**config.mk**
```make
export PLATFORM = asap7
export DESIGN_NAME = motor_ctrl_fsm_p
export DESIGN_NICKNAME = d
export VERILOG_FILES = /design/src/rtl/motor_ctrl_fsm_p.sv
export SDC_FILE = /design/constraint.sdc
export NUM_CORES = 1
export LEC_CHECK = 0
export ABC_CLOCK_PERIOD_IN_PS = 640
export BUFFER_PORTS_ARGS = -buffer_cell BUFx2_ASAP7_75t_R
export CAP_MARGIN = 20
export CORE_UTILIZATION = 35
export CORNER = BC
export CTS_BUF_LIST = BUFx4_ASAP7_75t_R BUFx8_ASAP7_75t_R
export DETAILED_ROUTE_END_ITERATION = 16
export SYNTH_ARGS = -nofsm -noshare
export SYNTH_HDL_FRONTEND = slang
export SYNTH_SLANG_ARGS = --single-unit
```
**constraint.sdc**
```tcl
# times in ps, capacitances in fF
create_clock -name clk -period 640 [get_ports clk]
set_input_delay 64 -clock clk [delete_from_list [all_inputs] [get_ports clk]]
set_output_delay 64 -clock clk [all_outputs]
set_load 2 [all_outputs]
```
**src/rtl/motor_ctrl_fsm_p.sv**
```systemverilog
// Control FSM for the stepper-motor instruction processor: fetch/decode/execute,
// move-loop counter and delay timer. Define MOTOR_CTRL_ABORT_EN to add the abort input.
module motor_ctrl_fsm_p #(
  parameter int DATA_W      = 8,
  parameter int DELAY_W     = 20,
  parameter int STEP_DELAY  = 250000,
  parameter int PAUSE_DELAY = 500000,
  parameter int STEP_FULL   = 2,
  parameter int STEP_HALF   = 1
) (
  input  logic              clk,
  input  logic              reset_n,
`ifdef MOTOR_CTRL_ABORT_EN
  input  logic              abort,
`endif
  input  logic [3:0]        opcode,
  input  logic              r0_is_zero,
  input  logic [DATA_W-1:0] move_count,
  output logic              pc_inc,
  output logic              pc_load,
  output logic              reg_we,
  output logic [1:0]        reg_waddr,
  output logic              result_sel,
  output logic [1:0]        op1_sel,
  output logic [1:0]        op2_sel,
  output logic [1:0]        imm_sel,
  output logic [1:0]        alu_op,
  output logic [DATA_W-1:0] step_const,
  output logic              busy,
  output logic              illegal_op,
  output logic [3:0]        state
);

  typedef enum logic [3:0] {
    S_RESET      = 4'd0,
    S_FETCH      = 4'd1,
    S_DECODE     = 4'd2,
    S_EXEC       = 4'd3,
    S_MOVE_LOAD  = 4'd4,
    S_MOVE_STEP  = 4'd5,
    S_MOVE_WAIT  = 4'd6,
    S_PAUSE_WAIT = 4'd7
  } state_t;

  localparam logic [3:0] OP_BR     = 4'd0;
  localparam logic [3:0] OP_BRZ    = 4'd1;
  localparam logic [3:0] OP_ADDI   = 4'd2;
  localparam logic [3:0] OP_SUBI   = 4'd3;
  localparam logic [3:0] OP_SR0    = 4'd4;
  localparam logic [3:0] OP_SRH0   = 4'd5;
  localparam logic [3:0] OP_CLR    = 4'd6;
  localparam logic [3:0] OP_MOV    = 4'd7;
  localparam logic [3:0] OP_MOVR   = 4'd8;
  localparam logic [3:0] OP_MOVRHS = 4'd9;
  localparam logic [3:0] OP_PAUSE  = 4'd10;

  localparam logic [DELAY_W-1:0] STEP_LOAD  = DELAY_W'(STEP_DELAY - 1);
  localparam logic [DELAY_W-1:0] PAUSE_LOAD = DELAY_W'(PAUSE_DELAY - 1);
  localparam logic [DATA_W-1:0]  FULL_C     = DATA_W'(STEP_FULL);
  localparam logic [DATA_W-1:0]  HALF_C     = DATA_W'(STEP_HALF);

  state_t                    state_q;
  logic [3:0]                op_q;
  logic signed [DATA_W-1:0]  cnt;
  logic [DELAY_W-1:0]        timer;
  logic                      abort_hit;
  logic                      cnt_zero;
  logic                      cnt_neg;

  assign cnt_zero = (cnt == '0);
  assign cnt_neg  = cnt[DATA_W-1];
  assign state    = state_q;

`ifdef MOTOR_CTRL_ABORT_EN
  assign abort_hit = abort & ((state_q == S_MOVE_STEP) | (state_q == S_MOVE_WAIT) |
                              (state_q == S_PAUSE_WAIT));
`else
  assign abort_hit = 1'b0;
`endif

  always_ff @(posedge clk) begin
    if (!reset_n) begin
      state_q <= S_RESET;
      op_q    <= '0;
      cnt     <= '0;
      timer   <= '0;
    end else if (abort_hit) begin
      cnt     <= '0;
      timer   <= '0;
      state_q <= S_FETCH;
    end else begin
      unique case (state_q)
        S_RESET:  state_q <= S_FETCH;
        S_FETCH:  state_q <= S_DECODE;
        S_DECODE: begin
          op_q <= opcode;
          if (opcode == OP_MOVR || opcode == OP_MOVRHS) begin
            state_q <= S_MOVE_LOAD;
          end else if (opcode == OP_PAUSE) begin
            timer   <= PAUSE_LOAD;
            state_q <= S_PAUSE_WAIT;
          end else begin
            state_q <= S_EXEC;
          end
        end
        S_EXEC: state_q <= S_FETCH;
        S_MOVE_LOAD: begin
          cnt     <= $signed(move_count);
          state_q <= S_MOVE_STEP;
        end
        S_MOVE_STEP: begin
          if (cnt_zero) begin
            state_q <= S_FETCH;
          end else begin
            // Step toward zero by +/-1 so -2^(DATA_W-1) never needs negating.
            cnt     <= cnt_neg ? cnt + DATA_W'(1) : cnt - DATA_W'(1);
            timer   <= STEP_LOAD;
            state_q <= S_MOVE_WAIT;
          end
        end
        S_MOVE_WAIT: begin
          if (timer == '0) state_q <= S_MOVE_STEP;
          else             timer   <= timer - DELAY_W'(1);
        end
        S_PAUSE_WAIT: begin
          if (timer == '0) state_q <= S_FETCH;
          else             timer   <= timer - DELAY_W'(1);
        end
        default: state_q <= S_RESET;
      endcase
    end
  end

  always_comb begin
    pc_inc     = 1'b0;
    pc_load    = 1'b0;
    reg_we     = 1'b0;
    reg_waddr  = 2'd0;
    result_sel = 1'b0;
    op1_sel    = 2'd0;
    op2_sel    = 2'd0;
    imm_sel    = 2'd0;
    alu_op     = 2'd0;
    step_const = '0;
    busy       = 1'b0;
    illegal_op = 1'b0;
    unique case (state_q)
      S_EXEC: begin
        busy = 1'b1;
        case (op_q)
          OP_ADDI, OP_SUBI: begin
            reg_we     = 1'b1;
            reg_waddr  = 2'd1;
            op1_sel    = 2'd1;
            op2_sel    = 2'd1;
            imm_sel    = 2'd0;
            alu_op     = (op_q == OP_SUBI) ? 2'd1 : 2'd0;
            result_sel = 1'b1;
            pc_inc     = 1'b1;
          end
          OP_SR0, OP_SRH0: begin
            reg_we     = 1'b1;
            reg_waddr  = 2'd0;
            op1_sel    = 2'd3;
            op2_sel    = 2'd1;
            imm_sel    = 2'd1;
            alu_op     = (op_q == OP_SRH0) ? 2'd3 : 2'd2;
            result_sel = 1'b1;
            pc_inc     = 1'b1;
          end
          OP_CLR: begin
            reg_we    = 1'b1;
            reg_waddr = 2'd1;
            pc_inc    = 1'b1;
          end
          OP_MOV: begin
            reg_we     = 1'b1;
            reg_waddr  = 2'd2;
            op1_sel    = 2'd1;
            op2_sel    = 2'd1;
            imm_sel    = 2'd3;
            result_sel = 1'b1;
            pc_inc     = 1'b1;
          end
          OP_BR, OP_BRZ: begin
            if (op_q == OP_BR || r0_is_zero) begin
              pc_load = 1'b1;
              op1_sel = 2'd0;
              op2_sel = 2'd1;
              imm_sel = 2'd2;
            end else begin
              pc_inc = 1'b1;
            end
          end
          default: begin
            pc_inc     = 1'b1;
            illegal_op = 1'b1;
          end
        endcase
      end
      S_MOVE_LOAD: busy = 1'b1;
      S_MOVE_STEP: begin
        busy = 1'b1;
        if (abort_hit || cnt_zero) begin
          pc_inc = 1'b1;
        end else begin
          step_const = (op_q == OP_MOVRHS) ? HALF_C : FULL_C;
          reg_we     = 1'b1;
          reg_waddr  = 2'd2;
          op1_sel    = 2'd2;
          op2_sel    = 2'd2;
          result_sel = 1'b1;
          alu_op     = cnt_neg ? 2'd1 : 2'd0;
        end
      end
      S_MOVE_WAIT: begin
        busy   = 1'b1;
        pc_inc = abort_hit;
      end
      S_PAUSE_WAIT: begin
        busy   = 1'b1;
        pc_inc = abort_hit | (timer == '0);
      end
      default: ;
    endcase
  end

endmodule
```
# Word level (Yosys, flattened, before mapping)
# Index checks and enable logic that the tools add are counted.
# totals
reg_bits	36
latchBits	0
ram_bits	0
romBits	0
in_bits	15
out_inout_bits	28
elab_cells	102
mem_count	0
# classes
addsub	3
mul	0
div_mod_pow	0
n_lt_le_gt_ge	0
n_eq_ne	24
n_shift	0
muxes	49
bitwise	0
n_reduce_logical	22
# ops
op	n
$mux 20	4
$pmux 20 s3	1
$eq 4x3->1 const B	8
$pmux 2 s2	7
$pmux 4 s7	1
$logic_not 20->1	1
$sub 20x1->20 const B	1
$mux 1	17
$eq 4x2->1 const B	4
$eq 4x4->1 const B	4
$mux 8	2
$pmux 8 s2	1
$mux 2	6
$ne 2x2->1 const B	6
$reduce_or 2->1	5
$reduce_or 5->1	2
$mux 3	3
$add 8x2->8 const B	1
$eq 4x1->1 const B	2
$logic_not 4->1	2
$logic_not 8->1	1
$mux 4	2
$reduce_or 8->1	1
$sub 8x2->8 const B	1
10 further kinds	15

# Depth between registers and ports, before layout
# depth
depth_word	5
mapped_depth	9
ltp_nobuf	8

# Least setup slack after synthesis
# OpenSTA, ideal clock, no wires.
# synth_path
path_kind	reg2out
start	reg timer[2]
end	out pc_inc
arrival_ps	187.3
required_time_ps	576.0
path_slack_ps	388.7
stages_incl_launch_ff	7
n_path_buf	1
cell_sequence	DFFHQNx1 > AND5x2 > AND4x2 > BUFx2 > AND3x1 > AO21x1 > AO21x1
# synth_between
elab_chain_len	2
# synth_lines
item	line_no	rtl
from (decl)	65	logic [DELAY_W-1:0] timer;
from (signal assigned)	123	else timer <= timer - DELAY_W'(1);
from (signal assigned)	127	else timer <= timer - DELAY_W'(1);
$logic_not 20->1	222	pc_inc = abort_hit | (timer == '0);
$pmux 1 s3	147	unique case (state_q)
to (decl)	19	output logic pc_inc,
# Every way passes these cells.

# Worst setup path after layout
# layout_path
start	reg state_q[1], in the netlist state[1]
end	out step_const[0]
# layout_between
elab_chain_len	2
# layout_lines
item	line_no	rtl
from (decl)	62	state_t state_q;
from (signal assigned)	83	state_q <= S_RESET;
from (signal assigned)	90	state_q <= S_FETCH;
from (signal assigned)	93	S_RESET: state_q <= S_FETCH;
$eq 4x3->1	147	
$mux 2	147	
to (decl)	28	output logic [DATA_W-1:0] step_const,
# Every way passes these cells.

==> impl_metrics.tcl <==
set metrics [dict create \
    status "finished, final reports clean" \
    synth_ff_type "DFFHQNx1" \
    htree_levels 2 \
    overflow 0 \
    core_um2 100 \
    yosys.area.top_type "DFFHQNx1" \
    cp_cell_sequence "INVx2, OR3x1, NOR2x1, AND5x1, BUFx2" \
    maxCapViolations 0 \
    start_util 0.355 \
    clock_skew_ps 3.03 \
    rsz0062_at_grt "false" \
    crit_type "reg2out" \
    timing.rr.end "timer[1]$_SDFFE_PN0P_" \
    slew_headroom 0.678 \
    path_buf_inv 2 \
    place.gp.congestion 0.538 \
    drcViolationCount 0 \
    slowest_delay_ps 58 \
    hold_violations 0 \
    drt-total-wl_um 740 \
    grt_pass1_wl_um 1190 \
    antenna_cells 0 \
    ir_drop_v 0.00128 \
    fillCellCount 522 \
    syn_area_um2 35.6 \
    hold_start "opcode[3]" \
    drive_above_1_share 0.409 \
    dr.pass1.iters 4 \
    layout_common_cells "DFFHQNx1 (35), BUFx2 (35), INVx1 (25)" \
    cts_buffers 5 \
    vias 2774 \
    power.leakage_nw 27.1 \
    crit_family "simple AND/OR/NAND/NOR gates" \
    cts-resized-gates 0 \
    vias_per_cell 6.99 \
    startpoint "state[1]$_SDFFE_PN0P_" \
    first_iter_violations 62 \
    startpoint_type "flip-flop" \
    io_pins 43 \
    fp-row-count 37 \
    utilization 0.395 \
    r2r_start "timer[2]$_SDFFE_PN0P_" \
    whs_path_depth 2 \
    setup_tns_ps 0 \
    critPathRequiredTime_ps 576 \
    fin_crit_sh 0.489 \
    cts_hold_buf 0 \
    power_per_cell_area_nw_per_um2 5120 \
    track_usage 0.0608 \
    critPathMaxFanout 13 \
    yosys.area.top_type_share 0.286 \
    min_delay_worst_endpoint "op_q[3]$_SDFFE_PN0P_" \
    die_x_um 12.1 \
    slew_viol_final 0 \
    period_needed_ps 313 \
    rr_worst_depth 7 \
    yosysWarnings 1 \
    die-area_um2 146 \
    worst-path-stages 5 \
    worst_pin_slew_ps 103 \
    max_freq_mhz 3200 \
    seq_area_frac_synth 0.286 \
    arrival_ps 249 \
    grt_max_degree 40 \
    area_growth_pct 11.3 \
    synth_area_leaders "DFFHQNx1 (29%), OA211x2 (6.9%), OA21x2 (5.4%)" \
    syn_avg_cell_area_um2 0.119 \
    setup.worst_path.end_class "output pin" \
    fin_nets 338 \
    detail_route.wl_per_cell_um 1.86 \
    min_path_type "in2reg" \
    ant_nets 0 \
    synthCells 299 \
    place_hpwl_um 529 \
    port_buffers 35 \
    cts_setup_buffers 0 \
    clk_path_buf_depth 2 \
    cpMaxStageDelayCell "DFFHQNx1" \
    synth_seq_cells 35 \
    r2r_slack_ps 353 \
    async_flop_share 0 \
    synth_cell_type_count 35 \
    clkSlewWorstSetupHoldPaths_ps 18 \
    cts.sinks 35 \
    clk_latency_ps 42 \
    tritoncts "built" \
    first_global_vias 2506 \
    cts-root-buf "BUFx4" \
    fp.dieH_um 12.1 \
    setup_viol 0 \
]
==> cell type report <==
| cell class | count | area [um^2] | area share |
|---|---|---|---|
| clock inverter | 1 | 0.0875 | 0.00221 |
| multi-input combinational | 210 | 22.0 | 0.556 |
| inverter | 27 | 1.21 | 0.0305 |
| sequential | 35 | 10.2 | 0.257 |
| clock buffer | 7 | 0.860 | 0.0217 |
| timing repair buffer | 36 | 2.78 | 0.0702 |
| tap | 74 | 2.16 | 0.0544 |
| tie | 7 | 0.306 | 0.00772 |
==> worst max-delay path by stage <==
stage / endpoint
6_report: step_const[0]
5_1_grt: step_const[0]
4_1_cts: step_const[0]
3_5_place_dp: timer[1]$_SDFFE_PN0P_
3_3_place_gp: timer[8]$_SDFFE_PN0P_
2_1_floorplan: pc_inc
==> cells in the mapped netlist, drive strengths merged, types with 5 or more instances <==
| cell type | count |
|---|---|
| DFFHQN | 35 |
| OA22 | 5 |
| OA21 | 19 |
| XNOR2 | 8 |
| AND4 | 17 |
| AND3 | 20 |
| OR2 | 10 |
| OA211 | 21 |
| OAI21 | 9 |
| NAND2 | 18 |
| AO21 | 21 |
| NOR2 | 7 |
| BUF | 26 |
| INV | 27 |
| AO32 | 6 |
| AOI21 | 9 |
| OR3 | 11 |
| AND2 | 16 |
==> routing by layer <==
layer  track usage  up-vias  wire length (um)
M4          0.0186       22                65
M6               0        0                 0
M2           0.149     1503               312
M3           0.113      152               343
M7               0        -                 0
M1               -     1097                 -
M5          0.0168        0                19
==> registers in the layout (all words and copies together) (netlist names) <==
name / count
timer: 20
cnt: 8
op_q: 4
state: 3
==> worst reg2reg max path: stages (launching register included) <==
cell and delay [ps]:
DFFHQNx1 52, AND5x2 40, AND4x2 46, AO21x2 33
AOI21x1 36, BUFx12 37, OA21x2 20, OA211x2 21
==> power by group <==
group	internal, W	leakage [nW]	total (W)	switching, W
Clock	0.0000337	0.750	0.0000638	0.0000301
Sequential	0.0000861	5.75	0.0000907	0.00000461
Combinational	0.0000251	20.6	0.0000484	0.0000233
Total	0.000145	27.1	0.000203	0.0000580
==> per-stage QoR <==
stage	power [W]	instance area (um^2)	setup WS, ps	hold WS [ps]	cells
after detailed placement	0.000142	38.7	353	43.2	389
after global placement	0.000142	38.5	337	43.2	388
after floorplan	0.000137	35.9	389	40.6	305
after global routing	0.000208	39.7	318	43.3	397
final	0.000203	39.7	327	44.4	397
after CTS	0.000204	39.7	326	44.4	397
==> cell families (layout without fill, tap and decap cells) <==
kind of cell / count (synthesis) / in the layout / share of synthesized area
AND/OR/NAND/NOR: 105 / 105 / 0.275
adder cells (fa/ha/maj): 1 / 1 / 0.00573
other: 1 / 7 / 0.00123
flip-flops: 35 / 35 / 0.286
XOR/XNOR: 10 / 10 / 0.0450
AO/OA/AOI/OAI: 94 / 94 / 0.293
buffers and inverters: 53 / 71 / 0.0937
Note: power is estimated with default switching activity, not from simulation.
